**src/rtl/hood_fan_scheduler_if.sv**
```systemverilog
// ---------------------------------------------------------------------------
// hood_fan_scheduler_if
// Purpose : bundles the hood-state inputs and the fan/reminder outputs of
//           hood_fan_scheduler into one interface.
// Signals :
//   state           [1:0]  hood state: 00 OFF, 01 STANDBY, 10 SMOKING, 11 CLEANING
//   state_smoke_lvl [3:0]  one-hot smoke level (0001 lvl1, 0010 lvl2, 0100 lvl3)
//   clear_reminder         single-cycle manual clear of runtime and reminder
//   fan_speed       [1:0]  motor command: 0 stop, 1 low, 2 mid, 3 high
//   afterrun_active        high while the after-run is in progress
//   afterrun_left   [7:0]  after-run seconds remaining, 0 otherwise
//   runtime_sec     [15:0] accumulated smoking seconds, saturating
//   clean_reminder         high when runtime_sec >= REMIND_SEC
// Modports: master = hood state machine side (drives inputs),
//           slave  = scheduler side (drives outputs).
// ---------------------------------------------------------------------------
interface hood_fan_scheduler_if;
  logic [1:0]  state;
  logic [3:0]  state_smoke_lvl;
  logic        clear_reminder;
  logic [1:0]  fan_speed;
  logic        afterrun_active;
  logic [7:0]  afterrun_left;
  logic [15:0] runtime_sec;
  logic        clean_reminder;

  modport master (
    output state, state_smoke_lvl, clear_reminder,
    input  fan_speed, afterrun_active, afterrun_left, runtime_sec, clean_reminder
  );

  modport slave (
    input  state, state_smoke_lvl, clear_reminder,
    output fan_speed, afterrun_active, afterrun_left, runtime_sec, clean_reminder
  );
endinterface

```
**src/rtl/hood_fan_scheduler.sv**
```systemverilog
// ---------------------------------------------------------------------------
// hood_fan_scheduler
// Purpose : drives the exhaust-fan motor from the hood state machine.
//           Maps smoke level to fan speed, runs a timed after-run when
//           smoking ends, and accumulates smoking runtime to raise a clean
//           reminder that a completed cleaning session or a manual clear
//           resets.
// Ports   :
//   clk    system clock
//   reset  synchronous, active-high reset
//   bus    hood_fan_scheduler_if.slave (hood state in, fan/reminder out)
// All outputs are registered: they reflect the inputs sampled at the
// previous clock edge.
// ---------------------------------------------------------------------------
module hood_fan_scheduler #(
  parameter int CLK_PER_SEC  = 100000000,
  parameter int AFTERRUN_SEC = 60,
  parameter int REMIND_SEC   = 36000,
  parameter int CLEAN_SEC    = 180
) (
  input logic                 clk,
  input logic                 reset,
  hood_fan_scheduler_if.slave bus
);

  // Scheduler FSM encoding
  localparam logic [1:0] ST_IDLE     = 2'd0;
  localparam logic [1:0] ST_RUN      = 2'd1;
  localparam logic [1:0] ST_AFTERRUN = 2'd2;
  localparam logic [1:0] ST_CLEAN    = 2'd3;

  // Hood state codes as delivered by the hood state machine
  localparam logic [1:0] HS_OFF      = 2'b00;
  localparam logic [1:0] HS_STANDBY  = 2'b01;
  localparam logic [1:0] HS_SMOKING  = 2'b10;
  localparam logic [1:0] HS_CLEANING = 2'b11;

  localparam int              PW            = (CLK_PER_SEC > 1) ? $clog2(CLK_PER_SEC) : 1;
  localparam logic [PW-1:0]   PRESC_MAX     = PW'(CLK_PER_SEC - 1);
  localparam logic [7:0]      AFTERRUN_LOAD = 8'(AFTERRUN_SEC);
  localparam logic [7:0]      CLEAN_TARGET  = 8'(CLEAN_SEC);
  localparam logic [15:0]     REMIND_TH     = 16'(REMIND_SEC);

  logic [1:0]    r_fsm;
  logic [PW-1:0] r_presc;
  logic [7:0]    r_afterrun_left;
  logic [7:0]    r_clean_cnt;
  logic          r_clean_done;
  logic [15:0]   r_runtime;
  logic          r_reminder;
  logic [1:0]    r_fan_speed;
  logic          r_afterrun_active;

  logic [1:0]    w_next_fsm;
  logic          w_state_change;
  logic          w_tick;
  logic          w_tick_eff;
  logic          w_clean_exit_done;
  logic [1:0]    w_run_speed;
  logic [1:0]    w_next_fan;

  assign w_tick         = (r_presc == PRESC_MAX);
  assign w_state_change = (w_next_fsm != r_fsm);
  // A tick coinciding with a state change is dropped; the new state starts
  // its interval from a freshly cleared prescaler.
  assign w_tick_eff     = w_tick && !w_state_change;

  // Leaving CLEAN after a full session wipes the runtime and reminder.
  assign w_clean_exit_done = (r_fsm == ST_CLEAN) && (w_next_fsm != ST_CLEAN) && r_clean_done;

  // Next-state logic
  always_comb begin
    // NOTE: every combinational output gets a default first so no path
    // leaves it unassigned, which would otherwise infer a latch.
    w_next_fsm = r_fsm;
    case (r_fsm)
      ST_IDLE: begin
        if (bus.state == HS_SMOKING)       w_next_fsm = ST_RUN;
        else if (bus.state == HS_CLEANING) w_next_fsm = ST_CLEAN;
      end
      ST_RUN: begin
        if (bus.state == HS_STANDBY)       w_next_fsm = ST_AFTERRUN;
        else if (bus.state == HS_CLEANING) w_next_fsm = ST_CLEAN;
      end
      ST_AFTERRUN: begin
        if (bus.state == HS_SMOKING)       w_next_fsm = ST_RUN;
        else if (bus.state == HS_CLEANING) w_next_fsm = ST_CLEAN;
        else if (w_tick && (r_afterrun_left == 8'd1)) w_next_fsm = ST_IDLE;
      end
      ST_CLEAN: begin
        if (bus.state == HS_SMOKING)        w_next_fsm = ST_RUN;
        else if (bus.state != HS_CLEANING) w_next_fsm = ST_IDLE;
      end
      default: w_next_fsm = ST_IDLE;
    endcase
    // Power loss overrides everything.
    if (bus.state == HS_OFF) w_next_fsm = ST_IDLE;
  end

  // Level-to-speed map; anything not strictly one of the three levels
  // falls back to low speed so the hood never smokes with the fan stopped.
  always_comb begin
    w_run_speed = 2'd1;
    case (bus.state_smoke_lvl)
      4'b0001: w_run_speed = 2'd1;
      4'b0010: w_run_speed = 2'd2;
      4'b0100: w_run_speed = 2'd3;
      default: w_run_speed = 2'd1;
    endcase
  end

  always_comb begin
    w_next_fan = 2'd0;
    case (w_next_fsm)
      ST_RUN:      w_next_fan = w_run_speed;
      ST_AFTERRUN: w_next_fan = 2'd1;
      default:     w_next_fan = 2'd0;
    endcase
  end

  always_ff @(posedge clk) begin
    // NOTE: registered state uses non-blocking assignments so every flop
    // samples the pre-edge values regardless of statement order.
    if (reset) begin
      r_fsm             <= ST_IDLE;
      r_presc           <= '0;
      r_afterrun_left   <= 8'd0;
      r_clean_cnt       <= 8'd0;
      r_clean_done      <= 1'b0;
      r_runtime         <= 16'd0;
      r_reminder        <= 1'b0;
      r_fan_speed       <= 2'd0;
      r_afterrun_active <= 1'b0;
    end else begin
      r_fsm <= w_next_fsm;

      if (w_state_change || w_tick) r_presc <= '0;
      else                          r_presc <= r_presc + PW'(1);

      // After-run countdown: loaded on entry, decremented per second; the
      // final second's expiry is handled as a transition to IDLE.
      if (w_next_fsm != ST_AFTERRUN)  r_afterrun_left <= 8'd0;
      else if (r_fsm != ST_AFTERRUN)  r_afterrun_left <= AFTERRUN_LOAD;
      else if (w_tick_eff)            r_afterrun_left <= r_afterrun_left - 8'd1;

      // Clean progress only survives while staying in CLEAN.
      if ((r_fsm == ST_CLEAN) && (w_next_fsm == ST_CLEAN)) begin
        if (w_tick_eff && (r_clean_cnt != CLEAN_TARGET)) begin
          r_clean_cnt <= r_clean_cnt + 8'd1;
          if (r_clean_cnt + 8'd1 == CLEAN_TARGET) r_clean_done <= 1'b1;
        end
      end else begin
        r_clean_cnt  <= 8'd0;
        r_clean_done <= 1'b0;
      end

      if (bus.clear_reminder || w_clean_exit_done)
        r_runtime <= 16'd0;
      else if ((r_fsm == ST_RUN) && w_tick_eff && (r_runtime != 16'hFFFF))
        r_runtime <= r_runtime + 16'd1;

      if (bus.clear_reminder || w_clean_exit_done) r_reminder <= 1'b0;
      else                                         r_reminder <= (r_runtime >= REMIND_TH);

      r_fan_speed       <= w_next_fan;
      r_afterrun_active <= (w_next_fsm == ST_AFTERRUN);
    end
  end

  assign bus.fan_speed       = r_fan_speed;
  assign bus.afterrun_active = r_afterrun_active;
  assign bus.afterrun_left   = r_afterrun_left;
  assign bus.runtime_sec     = r_runtime;
  assign bus.clean_reminder  = r_reminder;

endmodule

```
**src/flat_wrapper.sv**
```systemverilog
// flat-port wrapper written by rule: the top's interface ports become plain ports
module hood_fan_scheduler_flat 
#(
  parameter int CLK_PER_SEC  = 100000000,
  parameter int AFTERRUN_SEC = 60,
  parameter int REMIND_SEC   = 36000,
  parameter int CLEAN_SEC    = 180
)
  (clk, reset, bus_state, bus_state_smoke_lvl, bus_clear_reminder, bus_fan_speed, bus_afterrun_active, bus_afterrun_left, bus_runtime_sec, bus_clean_reminder);
  hood_fan_scheduler_if bus_i ();
  input logic clk;
  input logic reset;
  input wire logic [$bits(bus_i.state)-1:0] bus_state;
  input wire logic [$bits(bus_i.state_smoke_lvl)-1:0] bus_state_smoke_lvl;
  input wire logic [$bits(bus_i.clear_reminder)-1:0] bus_clear_reminder;
  output wire logic [$bits(bus_i.fan_speed)-1:0] bus_fan_speed;
  output wire logic [$bits(bus_i.afterrun_active)-1:0] bus_afterrun_active;
  output wire logic [$bits(bus_i.afterrun_left)-1:0] bus_afterrun_left;
  output wire logic [$bits(bus_i.runtime_sec)-1:0] bus_runtime_sec;
  output wire logic [$bits(bus_i.clean_reminder)-1:0] bus_clean_reminder;
  assign bus_i.state = bus_state;
  assign bus_i.state_smoke_lvl = bus_state_smoke_lvl;
  assign bus_i.clear_reminder = bus_clear_reminder;
  assign bus_fan_speed = bus_i.fan_speed;
  assign bus_afterrun_active = bus_i.afterrun_active;
  assign bus_afterrun_left = bus_i.afterrun_left;
  assign bus_runtime_sec = bus_i.runtime_sec;
  assign bus_clean_reminder = bus_i.clean_reminder;
  hood_fan_scheduler #(.CLK_PER_SEC(CLK_PER_SEC), .AFTERRUN_SEC(AFTERRUN_SEC), .REMIND_SEC(REMIND_SEC), .CLEAN_SEC(CLEAN_SEC)) u_core (.clk(clk), .reset(reset), .bus(bus_i));
endmodule
```
**config.mk**
```make
export PLATFORM = asap7
export DESIGN_NAME = hood_fan_scheduler_flat
export DESIGN_NICKNAME = d
export VERILOG_FILES = /design/src/rtl/hood_fan_scheduler_if.sv /design/src/rtl/hood_fan_scheduler.sv /design/src/flat_wrapper.sv
export SDC_FILE = /design/constraint.sdc
export NUM_CORES = 1
export LEC_CHECK = 0
export ABC_AREA = 1
export BUFFER_PORTS_ARGS = -buffer_cell BUFx2_ASAP7_75t_R
export CAP_MARGIN = 20
export CORE_MARGIN = 2
export CORE_UTILIZATION = 30
export CORNER = BC
export CTS_BUF_LIST = BUFx8_ASAP7_75t_R
export DETAILED_ROUTE_END_ITERATION = 7
export SLEW_MARGIN = 20
export SYNTH_ARGS = -nofsm -noshare
export SYNTH_HDL_FRONTEND = slang
export SYNTH_SLANG_ARGS = --single-unit
```
**constraint.sdc**
```tcl
# times in ps, capacitances in fF
create_clock -name clk -period 520 [get_ports clk]
set_clock_uncertainty 15 [all_clocks]
set_input_delay 78 -clock clk [delete_from_list [all_inputs] [get_ports clk]]
set_output_delay 78 -clock clk [all_outputs]
set_load 5 [all_outputs]
```
==> reports/qor.json, run 1 <==
{
  "run_status": {"value": "finished, final reports clean"},
  "final.setup.tns": {"value": 0, "unit": "ps"},
  "area.growth.synth_to_final": {"value": 12.8, "unit": "%"},
  "finalMaxSlewViolations": {"value": 0},
  "arrival": {"value": 316, "unit": "ps"},
  "worst_pin_slew": {"value": 79.9, "unit": "ps"},
  "io_pins": {"value": 37},
  "grt_setup_unrepaired": {"value": "false"},
  "grt_first_pass_wirelength": {"value": 1690, "unit": "um"},
  "post_cts_hold_buffers": {"value": 0},
  "globalRoute.totalOverflow": {"value": 0},
  "hold_crit_depth": {"value": 1},
  "dr.pass1.iters": {"value": 4},
  "r2r-end": {"value": "u_core.bus.runtime_sec[0]$_SDFFE_PP0P_"},
  "p_leak": {"value": 39.4, "unit": "nW"},
  "tritoncts": {"value": "built"},
  "vdd_ir_drop_max": {"value": 1.70, "unit": "mV"},
  "antenna_violating_nets_post_route": {"value": 0},
  "grt_max_degree": {"value": 19},
  "first_global_vias": {"value": 3624},
  "diodes": {"value": 0},
  "dieHeight": {"value": 17.9, "unit": "um"},
  "synth_top_area_share": {"value": 0.331},
  "grtUsagem4": {"value": 0.0199},
  "vias_per_cell": {"value": 6.02},
  "cts-buffers-inserted": {"value": 9},
  "min_path_type": {"value": "reg2reg"},
  "setup.worst_path.class": {"value": "in2reg"},
  "hpwl": {"value": 793, "unit": "um"},
  "route.detailed.drc": {"value": 0},
  "global_route.usage.m3": {"value": 0.0762},
  "placed_cells": {"value": 609},
  "floorplan.core_area": {"value": 187, "unit": "um2"},
  "r2r-start": {"value": "u_core.r_presc[19]$_SDFF_PP0_"},
  "ctsLongestPathBuffers": {"value": 2},
  "cts-htree-levels": {"value": 3},
  "rr_worst_depth": {"value": 10},
  "syn_area": {"value": 58.1, "unit": "um2"},
  "die_area": {"value": 321, "unit": "um2"},
  "cts.repair.resized": {"value": 0},
  "net_count_synth": {"value": 489},
  "ys_ff_latch": {"value": 66},
  "wl_per_cell": {"value": 1.61, "unit": "um"},
  "maxCapViolCount": {"value": 0},
  "initial_utilization": {"value": 0.311},
  "ctsRootBufferMaster": {"value": "BUFx8"},
  "layout-drive-gt1-share": {"value": 0.232},
  "grt_busiest_layer": {"value": "M2"},
  "ys_warn_count": {"value": 1},
  "die_width": {"value": 17.9, "unit": "um"},
  "r2r_slack": {"value": 222, "unit": "ps"},
  "fp-row-count": {"value": 50},
  "port_buffers": {"value": 36},
  "async_reset_ff_frac": {"value": 0},
  "placed_cell_area": {"value": 63.1, "unit": "um2"},
  "timing.final.crit_share": {"value": 0.583},
  "timing.hold.ws": {"value": 22.6, "unit": "ps"},
  "cts_setup_buffers": {"value": 0},
  "synth.area.top_cells": {"value": "DFFHQNx1, NAND2x1, NOR2x1"},
  "finalSetupViolCount": {"value": 0},
  "first_iter_violations": {"value": 47},
  "yosys.area.top_type": {"value": "DFFHQNx1"},
  "postSynth.topFlopCell": {"value": "DFFHQNx1"},
  "final-instance-count-excl-fill": {"value": 625},
  "clock-sinks": {"value": 66},
  "clock_pin_slew_reported_for_the_worst_setup_and_hold_paths_after_clock_tree_synthesis": {"value": 12, "unit": "ps"},
  "synth_cells": {"value": 480},
  "startpoint_type": {"value": "input pin"},
  "synth.cells.most_frequent": {"value": "INVx1, DFFHQNx1, NAND2x1"},
  "endpoint_with_the_worst_hold_slack": {"value": "u_core.r_clean_done$_SDFFE_PP0P_"},
  "routed_via_count": {"value": 3761},
  "worstPathMaxFanout": {"value": 15},
  "cp-end-kind": {"value": "flip-flop"},
  "max-slew-margin-rel": {"value": 0.750},
  "finalNetCount": {"value": 529},
  "timing.critical_path.from": {"value": "bus_state[1]"},
  "finish.instance_area": {"value": 65.5, "unit": "um2"},
  "proportion_of_synthesized_chip_area_in_sequential_cells": {"value": 0.331},
  "achievable-frequency": {"value": 3300, "unit": "MHz"},
  "wl_final": {"value": 1010, "unit": "um"},
  "synthDistinctLibCells": {"value": 26},
  "syn_area_per_cell": {"value": 0.121, "unit": "um2"},
  "crit_required": {"value": 533, "unit": "ps"},
  "clk-insertion-delay-late": {"value": 41, "unit": "ps"},
  "routabilityCongestion": {"value": 0.549},
  "use_m2": {"value": 0.0909},
  "grt.total_usage": {"value": 0.0401},
  "powerDensity": {"value": 6190, "unit": "mW/mm2"},
  "pre_cts_ws": {"value": 176, "unit": "ps"},
  "finalHoldViolations": {"value": 0},
  "timing.final.ws_setup": {"value": 217, "unit": "ps"},
  "hp-start": {"value": "u_core.r_clean_done$_SDFFE_PP0P_"},
  "nFillCells": {"value": 918},
  "fin_crit": {"value": 303, "unit": "ps"},
  "synthMostInstantiatedCell": {"value": "INVx1"}
}
[worst max-delay path, cell delays in order]
cell	delay [ps]
BUFx2	16
AND2x4	16
INVx2	6
AND4x1	22
NAND2x1	10
INVx1	10
AOI21x1	9
OAI21x1	25
NOR2x2	41
NAND2x2	51
NAND2x1	15
AOI21x1	10
[per-stage QoR]
step                      total power, W   util
final                           0.000406  0.351
after global routing            0.000417  0.351
after CTS                       0.000409  0.351
after detailed placement        0.000228  0.338
after global placement          0.000228  0.337
after floorplan                 0.000223      -
[flip-flops by register name, summed over array words and instances (netlist names)]
name and count:
u_core.r_fsm 2, u_core.r_clean_done 1, u_core.bus.clean_reminder 1, u_core.r_presc 27
u_core.bus.afterrun_active 1, u_core.bus.afterrun_left 8, u_core.r_clean_cnt 8, u_core.bus.fan_speed 2
u_core.bus.runtime_sec 16
[power breakdown]
group / total (W) / internal [W] / leakage [nW] / switching (W)
Clock: 0.000184 / 0.000107 / 2.02 / 0.0000765
Combinational: 0.0000269 / 0.0000100 / 26.5 / 0.0000169
Sequential: 0.000195 / 0.000194 / 10.9 / 0.00000145
Total: 0.000406 / 0.000311 / 39.4 / 0.0000949
[worst max path at each step]
stage	endpoint	slack (ps)
floorplan	u_core.bus.runtime_sec[2]$_SDFFE_PP0P_	238
global placement	u_core.bus.runtime_sec[14]$_SDFFE_PP0P_	180
detailed placement	u_core.bus.runtime_sec[14]$_SDFFE_PP0P_	176
CTS	u_core.bus.runtime_sec[0]$_SDFFE_PP0P_	219
global route	u_core.bus.runtime_sec[0]$_SDFFE_PP0P_	203
finish	u_core.bus.runtime_sec[0]$_SDFFE_PP0P_	217
[cells in the final DEF, fill, tap and decap left out]
master,instances
AND2x2,17
AND2x4,1
AND3x1,33
AND4x1,9
AND5x1,2
AO21x1,10
AOI21x1,35
BUFx12,1
BUFx2,36
BUFx8,12
DFFHQNx1,66
INVx1,80
INVx2,6
INVx3,2
INVx4,1
NAND2x1,65
NAND2x2,4
NAND3x1,15
NOR2x1,61
NOR2x2,6
NOR3x1,7
OA211x2,1
OA21x2,4
OAI21x1,18
OR2x2,2
OR5x1,2
XNOR2x2,1
XOR2x2,28
[final cells by class]
type,count,area (um2),area share
Clock buffer,12,2.10,0.0320
Timing Repair Buffer,37,2.86,0.0436
Tap cell,100,2.92,0.0445
Multi-Input combinational cell,321,34.3,0.524
Sequential cell,66,19.2,0.294
Inverter,85,3.79,0.0579
Clock inverter,4,0.292,0.00445
[metal layers]
layer  routed length [um]  up-vias
M7                      0        -
M6                      0        0
M5                     15        0
M4                     69       25
M3                    481      125
M2                    442     2027
M1                      -     1584
[logic make-up (layout without fill, tap and decap cells)]
kind of cell	count (synthesis)	in the layout	synth area share
AND/OR/NAND/NOR	224	224	0.380
buffers and inverters	93	138	0.0780
AO/OA/AOI/OAI	68	68	0.130
flip-flops	66	66	0.331
XOR/XNOR	29	29	0.0801
(Power assumes the default switching activity.)
==> run 2: changes to the inputs <==
==> constraint.sdc (replaced) <==
# times in ps, capacitances in fF
create_clock -name clk -period 320 [get_ports clk]
set_clock_uncertainty 15 [all_clocks]
set_input_delay 48 -clock clk [delete_from_list [all_inputs] [get_ports clk]]
set_output_delay 48 -clock clk [all_outputs]
set_load 5 [all_outputs]
==> reports/qor.json, run 2 (synthesis results as in run 1) <==
{
  "largest-register": {"value": "u_core.r_presc"},
  "grt_busiest_layer": {"value": "M2"},
  "global_route.usage.m3": {"value": 0.0799, "change": "+0.00370"},
  "vias_per_cell": {"value": 5.99, "change": "-0.48%"},
  "fin_crit": {"value": 278, "unit": "ps"},
  "multi_input_area": {"value": 34.3, "unit": "um2", "change": "unchanged"},
  "largest_reg_flops": {"value": 27, "change": "unchanged"},
  "timing.critical_path.slowest_cell_delay": {"value": 47, "unit": "ps", "change": "-3 ps"},
  "startpoint_type": {"value": "flip-flop"},
  "nFillCells": {"value": 894, "change": "-2.6%"},
  "dr.pass1.iters": {"value": 4, "change": "unchanged"},
  "final.setup.tns": {"value": 0, "unit": "ps", "change": "unchanged"},
  "slowest_stage": {"value": "DFFHQNx1"},
  "finalHoldViolations": {"value": 0, "change": "unchanged"},
  "route.detailed.drc": {"value": 0, "change": "unchanged"},
  "pre_cts_ws": {"value": 23.7, "unit": "ps", "change": "-152 ps"},
  "fp-row-count": {"value": 50, "change": "unchanged"},
  "tritoncts": {"value": "built"},
  "port_buffers": {"value": 36, "change": "unchanged"},
  "critPathBufInv": {"value": 0, "change": "-3"},
  "first_iter_violations": {"value": 41, "change": "-13%"},
  "final_cell_mix": {"value": "INVx1, DFFHQNx1, NAND2x1"},
  "cts-htree-levels": {"value": 3, "change": "unchanged"},
  "area.growth.synth_to_final": {"value": 12.4, "unit": "%"},
  "register_area": {"value": 19.2, "unit": "um2", "change": "unchanged"},
  "cp_cell_sequence": {"value": "NOR2x2 > NAND2x2 > NOR2x2 > NAND2x2 > NOR3x1 > AOI21x1 > OAI21x1 > NOR2x2 > NAND2x2 > NAND2x1 > AOI21x1"},
  "finish.instance_area": {"value": 65.3, "unit": "um2", "change": "-0.33%"},
  "cell_family_with_most_cp_delay": {"value": "simple AND/OR/NAND/NOR gates"},
  "grtUsagem4": {"value": 0.0202, "change": "+0.000243"},
  "timing.final.crit_share": {"value": 0.868},
  "io_pins": {"value": 37, "change": "unchanged"},
  "post_cts_hold_buffers": {"value": 0, "change": "unchanged"},
  "ctsLongestPathBuffers": {"value": 2, "change": "unchanged"},
  "finalNetCount": {"value": 531, "change": "+0.38%"},
  "layout_commonest_cell": {"value": "INVx1"},
  "grt_setup_unrepaired": {"value": "false"},
  "clock_pin_slew_reported_for_the_worst_setup_and_hold_paths_after_clock_tree_synthesis": {"value": 12, "unit": "ps", "change": "about the same"},
  "ctsRootBufferMaster": {"value": "BUFx8"},
  "die_width": {"value": 17.9, "unit": "um", "change": "unchanged"},
  "wl_final": {"value": 1040, "unit": "um", "change": "+2.7%"},
  "globalRoute.totalOverflow": {"value": 0, "change": "unchanged"},
  "wl_per_cell": {"value": 1.65, "unit": "um", "change": "+2.4%"},
  "cts_setup_buffers": {"value": 0, "change": "unchanged"},
  "cts.repair.resized": {"value": 0, "change": "unchanged"},
  "initial_utilization": {"value": 0.311, "change": "unchanged"},
  "powerDensity": {"value": 9690, "unit": "mW/mm2", "change": "+56%"},
  "dieHeight": {"value": 17.9, "unit": "um", "change": "unchanged"},
  "p_leak": {"value": 39.2, "unit": "nW", "change": "-0.57%"},
  "first_global_vias": {"value": 3651, "change": "+0.75%"},
  "timing.final.ws_setup": {"value": 42.1, "unit": "ps", "change": "-175 ps"},
  "grt_max_degree": {"value": 18, "change": "-1"},
  "worst_pin_slew": {"value": 82.3, "unit": "ps", "change": "+2.41 ps"},
  "antenna_violating_nets_post_route": {"value": 0, "change": "unchanged"},
  "max-slew-margin-rel": {"value": 0.743, "change": "-0.00754"},
  "routabilityCongestion": {"value": 0.561, "change": "+2.2%"},
  "die_area": {"value": 321, "unit": "um2", "change": "unchanged"},
  "maxCapViolCount": {"value": 0, "change": "unchanged"},
  "vdd_ir_drop_max": {"value": 3.02, "unit": "mV", "change": "+78%"},
  "grt_first_pass_wirelength": {"value": 1720, "unit": "um", "change": "+1.7%"},
  "routed_via_count": {"value": 3755, "change": "-0.16%"},
  "run_status": {"value": "finished, final reports clean"},
  "min_path_type": {"value": "in2reg"},
  "drt-m2-wl": {"value": 444, "unit": "um", "change": "+0.45%"},
  "clk-insertion-delay-late": {"value": 42, "unit": "ps", "change": "about the same"},
  "grt.total_usage": {"value": 0.0410, "change": "+0.000886"},
  "hpwl": {"value": 828, "unit": "um", "change": "+4.4%"},
  "achievable-frequency": {"value": 3600, "unit": "MHz"},
  "finish.utilization": {"value": 0.350, "change": "-0.00117"},
  "cts-buffers-inserted": {"value": 9, "change": "unchanged"},
  "worstPathMaxFanout": {"value": 15, "change": "unchanged"},
  "crit_required": {"value": 334, "unit": "ps", "change": "-198 ps"},
  "placed_cell_area": {"value": 63.2, "unit": "um2", "change": "about the same"},
  "cp-end-kind": {"value": "flip-flop"},
  "finalSetupViolCount": {"value": 0, "change": "unchanged"},
  "arrival": {"value": 292, "unit": "ps", "change": "-24 ps"},
  "timing.hold.ws": {"value": 5.65, "unit": "ps", "change": "-16.9 ps"},
  "layout-drive-gt1-share": {"value": 0.233, "change": "+0.00102"},
  "diodes": {"value": 0, "change": "unchanged"},
  "use_m2": {"value": 0.0881, "change": "-0.00285"},
  "clock-sinks": {"value": 66, "change": "unchanged"},
  "setup.worst_path.class": {"value": "reg2reg"},
  "finalMaxSlewViolations": {"value": 0, "change": "unchanged"},
  "floorplan.core_area": {"value": 187, "unit": "um2", "change": "unchanged"},
  "route.m4.wl": {"value": 65, "unit": "um", "change": "-5.8%"},
  "m3RoutedLength": {"value": 499, "unit": "um", "change": "+3.7%"}
}
[run 2: cell types whose count changed in the layout (fill, tap and decap cells not counted)]
cell,delta
INVx5,+1
BUFx3,+3
BUFx8,-2
INVx1,+1
INVx4,-1
INVx3,-1
INVx2,+2
BUFx12,-1
[run 2: power by group]
group           total, W  internal, W  switching, W
clock           0.000272     0.000148      0.000124
combinational  0.0000436    0.0000159     0.0000277
sequential      0.000317     0.000315    0.00000228
total           0.000633     0.000479      0.000154
[run 2: per-layer routing]
layer	share of wire	vias up
M1	-	1588
M2	0.43	2017
M3	0.48	121
M4	0.063	29
M5	0.024	0
M6	0	0
M7	0	-
[run 2: final cells by class]
type                       count  share of cell area
clock buffer                  10              0.0268
clock inverter                 6             0.00603
inverter                      85              0.0580
multi-input combinational    321               0.526
sequential                    66               0.295
tap                          100              0.0447
timing repair buffer          39              0.0442
[run 2: through the flow]
step           total power (W)  instances
4_1_cts               0.000639        627
6_report              0.000633        627
2_1_floorplan         0.000362        480
3_5_place_dp          0.000370        611
5_1_grt               0.000650        627
3_3_place_gp          0.000370        611
[run 2: path summary, 6_finish.rpt]
check,startpoint,endpoint,slack (ps),cells after the start
worst max-delay path,u_core.r_presc[0]$_SDFF_PP0_,u_core.bus.runtime_sec[10]$_SDFFE_PP0P_,42,11
worst min-delay path,reset,u_core.r_fsm[0]$_SDFF_PP0_,6,2
worst max register to register,u_core.r_presc[0]$_SDFF_PP0_,u_core.bus.runtime_sec[10]$_SDFFE_PP0P_,42,11
worst min register to register,u_core.r_clean_done$_SDFFE_PP0P_,u_core.r_clean_done$_SDFFE_PP0P_,22,1
[run 2: worst register-to-register path, stage by stage, from the launching register on]
cell      delay, ps
DFFHQNx1         47
NOR2x2           14
NAND2x2          12
NOR2x2           11
NAND2x2          12
NOR3x1           14
AOI21x1           9
OAI21x1          25
NOR2x2           32
NAND2x2          45
NAND2x1          19
AOI21x1           9
